===== config.mk =====
export PLATFORM = asap7
export DESIGN_NAME = ej32_mem_arb
export DESIGN_NICKNAME = d
export VERILOG_FILES = /design/src/rtl/ej32_mem_arb.sv
export SDC_FILE = /design/constraint.sdc
export NUM_CORES = 1
export LEC_CHECK = 0
export ABC_CLOCK_PERIOD_IN_PS = 1110
export BUFFER_PORTS_ARGS = -buffer_cell BUFx3_ASAP7_75t_R
export CAP_MARGIN = 40
export CELL_PAD_IN_SITES_DETAIL_PLACEMENT = 1
export CELL_PAD_IN_SITES_GLOBAL_PLACEMENT = 2
export CORE_MARGIN = 2
export CORE_UTILIZATION = 31
export CORNER = TC
export CTS_CLUSTER_DIAMETER = 8
export DETAILED_ROUTE_END_ITERATION = 8
export HOLD_SLACK_MARGIN = 8.0
export PLACE_DENSITY_LB_ADDON = 0.3
export SYNTH_ARGS = -nofsm -noshare
export SYNTH_HDL_FRONTEND = slang
export SYNTH_SLANG_ARGS = --single-unit

===== constraint.sdc =====
# times in ps, capacitances in fF
create_clock -name clk -period 1110 [get_ports clk]
set_input_delay 166.5 -clock clk [delete_from_list [all_inputs] [get_ports clk]]
set_output_delay 166.5 -clock clk [all_outputs]
set_load 5 [all_outputs]

===== src/rtl/ej32_mem_arb.sv =====
// eJ32 SRAM bus arbiter: core byte port (default priority) vs. host word port split
// into four big-endian byte cycles with a bounded wait. Optional c_lock: EJ32_ARB_LOCK_EN.
module ej32_mem_arb #(
  parameter int ASZ      = 17,
  parameter int DSZ      = 32,
  parameter int MAX_WAIT = 8
) (
  input  logic           clk,
  input  logic           rst_n,
`ifdef EJ32_ARB_LOCK_EN
  input  logic           c_lock,
`endif
  input  logic           c_req,
  input  logic           c_we,
  input  logic [ASZ-1:0] c_addr,
  input  logic [7:0]     c_wdata,
  output logic           c_gnt,
  output logic [7:0]     c_rdata,
  output logic           stall,
  input  logic           h_req,
  input  logic           h_we,
  input  logic [ASZ-1:0] h_addr,
  input  logic [DSZ-1:0] h_wdata,
  output logic           h_ack,
  output logic [DSZ-1:0] h_rdata,
  output logic [ASZ-1:0] m_addr,
  output logic           m_we,
  output logic [7:0]     m_wdata,
  input  logic [7:0]     m_rdata
);

  localparam int WW = $clog2(MAX_WAIT + 1);

  typedef enum logic {CORE, HOST} state_t;

  state_t          state, state_nx;
  logic [1:0]      cnt;
  logic [WW-1:0]   wait_cnt;
  logic            lock;
  logic            at_max;
  logic            takeover;
  logic            blocked;

  // Byte idx 0 is the most significant byte of the word.
  function automatic logic [7:0] get_byte(input logic [DSZ-1:0] w, input logic [1:0] idx);
    return w[DSZ-1-8*int'(idx) -: 8];
  endfunction

  function automatic logic [DSZ-1:0] put_byte(input logic [DSZ-1:0] w, input logic [1:0] idx,
                                              input logic [7:0] b);
    logic [DSZ-1:0] r;
    r = w;
    r[DSZ-1-8*int'(idx) -: 8] = b;
    return r;
  endfunction

  function automatic logic [WW-1:0] sat_inc(input logic [WW-1:0] v);
    return (v == WW'(MAX_WAIT)) ? v : v + WW'(1);
  endfunction

`ifdef EJ32_ARB_LOCK_EN
  assign lock = c_lock;
`else
  assign lock = 1'b0;
`endif

  // h_ack masks h_req so a request still high in the ack cycle starts nothing.
  assign at_max   = (wait_cnt == WW'(MAX_WAIT));
  assign takeover = (state == CORE) && h_req && !h_ack && (!c_req || at_max) && !lock;
  assign blocked  = (state == CORE) && h_req && c_req && !takeover;

  assign c_rdata = m_rdata;
  assign stall   = c_req && !c_gnt;

  always_comb begin
    state_nx = state;
    c_gnt    = 1'b0;
    m_addr   = c_addr;
    m_we     = 1'b0;
    m_wdata  = c_wdata;
    case (state)
      CORE: begin
        c_gnt = c_req;
        m_we  = c_we && c_req;
        if (takeover) state_nx = HOST;
      end
      HOST: begin
        m_addr  = h_addr + ASZ'(cnt);
        m_we    = h_we;
        m_wdata = get_byte(h_wdata, cnt);
        if (cnt == 2'd3) state_nx = CORE;
      end
      default: state_nx = CORE;
    endcase
  end

  always_ff @(posedge clk or negedge rst_n) begin
    if (!rst_n) begin
      state    <= CORE;
      cnt      <= 2'd0;
      wait_cnt <= '0;
      h_ack    <= 1'b0;
      h_rdata  <= '0;
    end else begin
      state <= state_nx;
      h_ack <= (state == HOST) && (cnt == 2'd3);
      if (takeover) begin
        cnt      <= 2'd0;
        wait_cnt <= '0;
      end else if (blocked) begin
        wait_cnt <= sat_inc(wait_cnt);
      end
      if (state == HOST) begin
        cnt <= cnt + 2'd1;
        if (!h_we) h_rdata <= put_byte(h_rdata, cnt, m_rdata);
      end
    end
  end

endmodule


==> qor.yml, run 1 <==
worst_path_max_delay_cell: "DFFASRHQNx1_ASAP7_75t_R"
max_slew_headroom: 0.399
pre_antenna_drt_iters: 2
leakage_nw: 43.9
grt_setup_unrepaired: "false"
final_period_minus_worst_setup_slack_ps: 666
final.setup_skew_ps: 3.50
yosys_most_used_dff: "DFFASRHQNx1_ASAP7_75t_R"
ctsResizeCount: 0
grt_remaining_overflow: 0
setup-violations-final: 0
clk_transition_reported_paths_ps: 24
fin_crit_sh: 0.600
outcome: "finished, final reports clean"
detailed_route_drc_error_count: 0
cts_hold_repair.buffers: 0
dp_hpwl_um: 1110
detail_route.vias_per_cell: 6.16
post-synth-top-count-cell: "INVx1_ASAP7_75t_R"
worst_setup_sp_type: "register"
routed-wl-m3_um: 580
drt-m2-wl_um: 502
layout.cells.non_filler: 601
yosysTopAreaCell: "DFFASRHQNx1_ASAP7_75t_R"
critical_path.most_common_cell: "INVx1_ASAP7_75t_R"
cts_root_buf: "BUFx4_ASAP7_75t_R"
max-clock-path-buffers: 2
drt-total-wl_um: 1350
grt_max_degree: 41
cts.repair_timing.setup_buffer_count: 0
m4_wirelength_um: 121
timing.critical_path.required_ps: 944
buffer_ports.inserted: 156
power.density_nw_per_um2: 6120
ys_warn_count: 1
detailed_router_s_first_iteration_violation_count: 45
worstSetupEndpointType: "primary output"
die_y_um: 15.8
synth_top_cells_by_area: "DFFASRHQNx1_ASAP7_75t_R (35%), AO21x1_ASAP7_75t_R (11%), AND2x2_ASAP7_75t_R (7.4%)"
critical_path.top_delay_family: "simple AND/OR/NAND/NOR gates"
crit_chain: "INVx1, AND2x2, FAx1, INVx1, AND5x2, AND5x1, OA31x2, BUFx3"
core.rowCount: 42
start_util: 0.324
tritoncts_clock_tree: "done"
netlist_top_cells_count: "INVx1_ASAP7_75t_R (54), AO21x1_ASAP7_75t_R (52), DFFASRHQNx1_ASAP7_75t_R (40), AND2x2_ASAP7_75t_R (36), NOR2x1_ASAP7_75t_R (22)"
grtUsageTotal: 0.0652
drv.max_cap_violation_count: 0
avgSynthCellArea_um2: 0.126
synth_largest_type_area_fraction: 0.354
ys_seq_area_frac: 0.354
worst-endpoint-arrival_ps: 499
critical_path.max_fanout: 18
max_slew.worst_pin.slew_ps: 192
cts_inserted_buffers: 5
dpl.cell_count: 593
syn_inst: 341
final_antenna_net_count: 0
crit_type: "register to primary output"
maxSlewViolCount: 0
critPathMaxStageDelay_ps: 107
finalCoreUtilization: 0.448
floorplan.die.width_um: 15.8
syn2layout_area_growth_pct: 38.5
fin_setup_tns_ps: 0
core_region_area_um2: 132
number_of_global_route_vias_before_repair: 3790
final_weighted_congestion_in_routability_driven_placement: 0.539
critPathBufInv: 3
final-hold-violation-count: 0
routed_wire_length_per_instance_um: 2.24
i_o_pin_count: 157
yosys.cell_types.count: 33
irDropWorstVdd_mv: 1.67
fmax_mhz: 1500
antenna-diode-count: 0
min_path_type: "register to register"
insertion_delay_ps: 56
cts_sinks: 40
postSynthRegisterBits: 40
synth-async-reset-ratio: 1.00
h_tree_level_count: 2
final_net_count: 605
dieArea_um2: 248
total_number_of_vias: 3704
grt_pass1_wl_um: 2060
post_route_cells_drive_above_1_share: 0.491
synthesis.area_um2: 42.8
-- final cells by class --
type	count	area [µm²]
Clock buffer	7	0.787
Clock inverter	1	0.0729
Fill cell	917	73.0
Inverter	54	2.36
Multi-Input combinational cell	218	22.9
Sequential cell	40	15.2
Tap cell	84	2.45
Tie cell	40	1.75
Timing Repair Buffer	157	13.7
-- state kept, by name (all words and copies together), names as in the netlist --
signal,cells
cnt,2
h_ack,1
wait_cnt,4
state,1
h_rdata,32
-- cells by family after synthesis --
logic type | synth area share
other | 0.00102
adder cells (fa/ha/maj) | 0.00477
XOR/XNOR | 0.0225
buffers and inverters | 0.109
AO/OA/AOI/OAI | 0.264
flip-flops | 0.354
AND/OR/NAND/NOR | 0.245
-- report_power, final --
group          leakage (nW)  internal, W  switching (W)
combinational          35.8     0.000113       0.000133
sequential             7.07    0.0000724      0.0000166
clock                  1.05    0.0000132      0.0000139
-- path summary, 6_finish.rpt --
| check | from | endpoint | slack [ps] | cells after the start |
|---|---|---|---|---|
| min in group asynchronous | rst_n | h_rdata[25] | 122 | 1 |
| max in group asynchronous | rst_n | wait_cnt[2] | 951 | 1 |
| hold / removal | h_rdata[16] | h_rdata[16] | 70 | 2 |
| setup reg to reg | state | h_rdata[30] | 786 | 5 |
| setup / recovery | cnt[0] | m_addr[16] | 444 | 8 |
| hold reg to reg | h_rdata[16] | h_rdata[16] | 70 | 2 |
-- through the flow --
stage | hold WS [ps] | instance area [µm²] | total power, W | setup WS [ps]
after CTS | 70.3 | 59.3 | 0.000367 | 440
after global placement | 70.3 | 58.4 | 0.000338 | 509
after detailed placement | 70.9 | 58.4 | 0.000340 | 505
after global routing | 72.5 | 59.3 | 0.000379 | 420
final | 70.2 | 59.3 | 0.000362 | 444
after floorplan | 69.0 | 44.5 | 0.000270 | 562
-- routing by layer --
layer | track usage | vias up | part of all wire
M1 | - | 1442 | -
M2 | 0.132 | 1963 | 0.37
M3 | 0.122 | 205 | 0.43
M4 | 0.0276 | 94 | 0.090
M5 | 0.0403 | 0 | 0.10
M6 | 0 | 0 | 0
M7 | 0 | - | 0
-- placed cells by master, fill, tap and decap left out, drive strengths merged, types with 6 or more instances in the layout --
cell         n
AO21        52
TIEHI       40
AND4         6
AND2        36
OA31         9
AO222        8
INV         55
OR2          6
NOR2        22
OA21        16
AND3        17
DFFASRHQN   40
BUF        164
NAND2       16
-- worst register-to-register path, stage delays in order (launching register included) --
cell	delay (ps)
DFFASRHQNx1_ASAP7_75t_R	58
BUFx3_ASAP7_75t_R	51
NOR2x1_ASAP7_75t_R	58
AND3x1_ASAP7_75t_R	94
NOR2x1_ASAP7_75t_R	33
AO21x1_ASAP7_75t_R	27
Note: power is estimated with default switching activity, not from simulation.
==> run 2: changes to the inputs <==
- ABC_CLOCK_PERIOD_IN_PS: 1110 -> 680
- CORE_UTILIZATION: 31 -> 29
- clock period: 1110 -> 680 ps (I/O delays scaled with it)
==> qor.yml, run 2 (same netlist as run 1, synthesis figures left out) <==
timing.critical_path.required_ps: 578
dpl.cell_count: 597
worst_setup_sp_type: "register"
fin_total_pwr_w: 0.000590
cts_inserted_buffers: 5
insertion_delay_ps: 55
detail_route.vias_per_cell: 6.15
grt_setup_unrepaired: "false"
grt_max_degree: 41
max_slew.worst_pin.slew_ps: 192
dp_hpwl_um: 1110
cts_root_buf: "BUFx4_ASAP7_75t_R"
grtUsageTotal: 0.0627
detailed_route_drc_error_count: 0
outcome: "finished, final reports clean"
antenna-diode-count: 0
max_slew_headroom: 0.399
start_util: 0.298
registers.top_by_ff_count: "h_rdata"
max-clock-path-buffers: 2
final.setup_skew_ps: 2.91
fin_setup_tns_ps: 0
floorplan.die.width_um: 16.1
clk_transition_reported_paths_ps: 23
drv.max_cap_violation_count: 0
i_o_pin_count: 157
maxSlewViolCount: 0
setup.reg_to_reg.worst_slack_ps: 355
final_antenna_net_count: 0
crit_type: "register to primary output"
ctsResizeCount: 0
critical_path.max_fanout: 18
grt_pass1_wl_um: 2080
cts.repair_timing.setup_buffer_count: 0
syn2layout_area_growth_pct: 38.6
cts_hold_repair.buffers: 0
pre_antenna_drt_iters: 4
tritoncts_clock_tree: "done"
cts_sinks: 40
worstSetupEndpointType: "primary output"
core.rowCount: 44
total_number_of_vias: 3716
h_tree_level_count: 2
drt-total-wl_um: 1370
power.density_nw_per_um2: 9950
final.hold.worst_slack_ps: 60.2
min_path_type: "input pin to asynchronous set/reset pin"
final_net_count: 605
dieArea_um2: 261
irDropWorstVdd_mv: 1.49
layout.cells.most_common_list: "BUFx3_ASAP7_75t_R (157), INVx1_ASAP7_75t_R (54), AO21x1_ASAP7_75t_R (52)"
finalCoreUtilization: 0.413
largest_register_ffs: 32
fmax_mhz: 1670
post_route_cells_drive_above_1_share: 0.490
largestRegisters: "h_rdata (32), wait_cnt (4), cnt (2)"
layout.cells.non_filler: 604
final_weighted_congestion_in_routability_driven_placement: 0.547
core_region_area_um2: 144
layout_commonest_cell: "BUFx3_ASAP7_75t_R"
number_of_global_route_vias_before_repair: 3764
final-hold-violation-count: 0
grt_remaining_overflow: 0
worst-endpoint-arrival_ps: 497
fin_crit_sh: 0.881
routed_wire_length_per_instance_um: 2.26
setup-violations-final: 0
buffer_ports.inserted: 156
detailed_router_s_first_iteration_violation_count: 38
final_period_minus_worst_setup_slack_ps: 599
leakage_nw: 43.8
die_y_um: 16.1
## run 2: cell types whose count changed in the layout (fill, tap and decap cells not counted)
cell / before / now
INVx3_ASAP7_75t_R: 1 / 0
## run 2: routing by layer
metal  global-route usage  up-vias  wire, µm
M1                      -     1441         -
M2                  0.122     1941       482
M3                  0.114      235       583
M4                 0.0352       99       158
M5                 0.0383        0       142
M6                      0        0         0
M7                      0        -         0
## run 2: per-stage QoR
step	setup slack, ps	instance area [µm²]
finish	80.7	59.3
global route	49.3	59.3
CTS	71.4	59.3
detailed placement	136	58.5
global placement	146	58.5
floorplan	231	44.5
## run 2: final timing paths
path,to,from,cells after the start
hold reg to reg,h_rdata[18],h_rdata[18],2
hold / removal,h_rdata[27],rst_n,1
setup / recovery,m_addr[15],cnt[0],8
max in group asynchronous,wait_cnt[1],rst_n,1
min in group clk,wait_cnt[1],c_req,2
setup reg to reg,h_rdata[14],state,5
## run 2: critical path, stage by stage, from the launching register on
cell                     delay (ps)
DFFASRHQNx1_ASAP7_75t_R         107
INVx1_ASAP7_75t_R                64
AND2x2_ASAP7_75t_R               33
FAx1_ASAP7_75t_R                 32
INVx1_ASAP7_75t_R                40
AND5x2_ASAP7_75t_R               61
AND5x1_ASAP7_75t_R               50
OA31x2_ASAP7_75t_R               28
BUFx3_ASAP7_75t_R                24
## run 2: power breakdown
part	switching, W	internal [W]	total, W
registers	0.0000282	0.000118	0.000146
clock network	0.0000217	0.0000209	0.0000426
logic	0.000217	0.000185	0.000401
## run 2: area by class of cell
class                   instances  area, µm²
clock buffers                   7      0.787
well taps                      88       2.57
inverters                      54       2.36
flip-flops and latches         40       15.2
fillers                       994       84.4
tie cells                      40       1.75
multi-input cells             218       22.9
repair buffers                157       13.7
==> run 3: changes to the inputs <==
- RECOVER_POWER: unset -> 50
==> qor.yml, run 3 (same netlist as run 1, synthesis figures left out) <==
worst_setup_sp_type: "register"
setup-violations-final: 0
crit_type: "register to primary output"
postLayoutSetupSlackWorst_ps: 80.9
final.hold.worst_slack_ps: 66.7
internal-power_w: 0.000317
m4_wirelength_um: 156
fin_setup_tns_ps: 0
irDropWorstVdd_mv: 1.48
core_region_area_um2: 144
top_signal_layer_used: "M5"
largestRegisters: "h_rdata (32), wait_cnt (4), cnt (2)"
drv.max_cap_violation_count: 0
fmax_mhz: 1670
start_util: 0.298
antenna-diode-count: 0
insertion_delay_ps: 55
h_tree_level_count: 2
final_antenna_net_count: 0
max_slew.worst_pin.slew_ps: 193
final.setup_skew_ps: 2.87
fin_crit_sh: 0.881
pre_antenna_drt_iters: 4
timing.critical_path.required_ps: 578
worstSetupEndpointType: "primary output"
layout.cells.most_common_list: "BUFx3_ASAP7_75t_R (128), INVx1_ASAP7_75t_R (54), AO21x1_ASAP7_75t_R (52)"
dieArea_um2: 261
total_number_of_vias: 3726
syn2layout_area_growth_pct: 37.6
post_route_cells_drive_above_1_share: 0.490
clk_transition_reported_paths_ps: 23
placedInstanceArea_um2: 58.5
max_slew_headroom: 0.397
grt_setup_unrepaired: "false"
power_spent_charging_and_discharging_nets_w: 0.000266
routed_wire_length_per_instance_um: 2.27
leakage_nw: 42.8
grtUsageTotal: 0.0627
cts_sinks: 40
p_comb_frac: 0.676
seq_power_share: 0.251
ctsResizeCount: 0
critical_path.max_fanout: 18
detailed_route_drc_error_count: 0
cts_inserted_buffers: 5
drt-m2-wl_um: 484
i_o_pin_count: 157
power.density_nw_per_um2: 9900
die_y_um: 16.1
number_of_global_route_vias_before_repair: 3764
buffer_ports.inserted: 156
routed-wl-m3_um: 582
final_weighted_congestion_in_routability_driven_placement: 0.547
grt_pass1_wl_um: 2080
detailed_router_s_first_iteration_violation_count: 31
grt_max_degree: 41
dp_hpwl_um: 1110
registers.top_by_ff_count: "h_rdata"
drt-total-wl_um: 1370
largest_register_ffs: 32
grt_remaining_overflow: 0
floorplan.die.width_um: 16.1
min_path_type: "input pin to register"
layout_commonest_cell: "BUFx3_ASAP7_75t_R"
tritoncts_clock_tree: "done"
fin_area_um2: 58.9
core.rowCount: 44
dp_slack_ps: 136
cts.repair_timing.setup_buffer_count: 0
final-hold-violation-count: 0
max-clock-path-buffers: 2
fraction_of_power_consumed_by_the_clock_network: 0.073
power_switching_share: 0.456
worst-endpoint-arrival_ps: 497
maxSlewViolCount: 0
final_net_count: 605
final_period_minus_worst_setup_slack_ps: 599
outcome: "finished, final reports clean"
detail_route.vias_per_cell: 6.17
cts_root_buf: "BUFx4_ASAP7_75t_R"
cts_hold_repair.buffers: 0
[run 3: cell count changes in the layout (fill, tap and decap cells not counted)]
cell               delta
BUFx2_ASAP7_75t_R    +29
BUFx3_ASAP7_75t_R    -29
[run 3: final cells by class]
class | instances | area, µm²
fillers | 982 | 84.8
multi-input cells | 218 | 22.9
flip-flops and latches | 40 | 15.2
repair buffers | 157 | 13.3
well taps | 88 | 2.57
inverters | 54 | 2.36
tie cells | 40 | 1.75
clock buffers | 7 | 0.787
[run 3: through the flow]
| step | power [W] | util | std cells |
|---|---|---|---|
| CTS | 0.000598 | 0.413 | 604 |
| finish | 0.000583 | 0.410 | 604 |
| detailed placement | 0.000555 | 0.407 | 597 |
| floorplan | 0.000440 | - | 380 |
| global placement | 0.000553 | 0.407 | 597 |
| global route | 0.000608 | 0.410 | 604 |
[run 3: routing by layer]
layer / vias to the layer above / GRT usage
M7: - / 0
M6: 0 / 0
M5: 0 / 0.0383
M4: 99 / 0.0352
M3: 238 / 0.114
M2: 1948 / 0.122
M1: 1441 / -
[run 3: power by group through the flow]
stage | Combinational, W | Sequential, W | Clock (W)
after floorplan | 0.000297 | 0.000143 | 0
after global placement | 0.000404 | 0.000148 | 0
after detailed placement | 0.000406 | 0.000149 | 0
after CTS | 0.000408 | 0.000147 | 0.0000435
after global routing | 0.000414 | 0.000150 | 0.0000453
final | 0.000394 | 0.000146 | 0.0000425
[run 3: final timing paths]
check                         endpoint  slack, ps   startpoint  depth (start not counted)
max in group asynchronous  wait_cnt[0]        566        rst_n                          1
setup / recovery            m_addr[15]         81       cnt[0]                          8
min in group asynchronous  h_rdata[27]         76        rst_n                          1
hold / removal             wait_cnt[1]         67        c_req                          2
hold reg to reg            h_rdata[18]         70  h_rdata[18]                          2
setup reg to reg           h_rdata[14]        323        state                          5
[run 3: worst max-delay path, cell delays in order (launching register included)]
cell and delay (ps):
DFFASRHQNx1_ASAP7_75t_R 107, INVx1_ASAP7_75t_R 64, AND2x2_ASAP7_75t_R 33, FAx1_ASAP7_75t_R 32
INVx1_ASAP7_75t_R 40, AND5x2_ASAP7_75t_R 60, AND5x1_ASAP7_75t_R 50, OA31x2_ASAP7_75t_R 28
BUFx3_ASAP7_75t_R 24
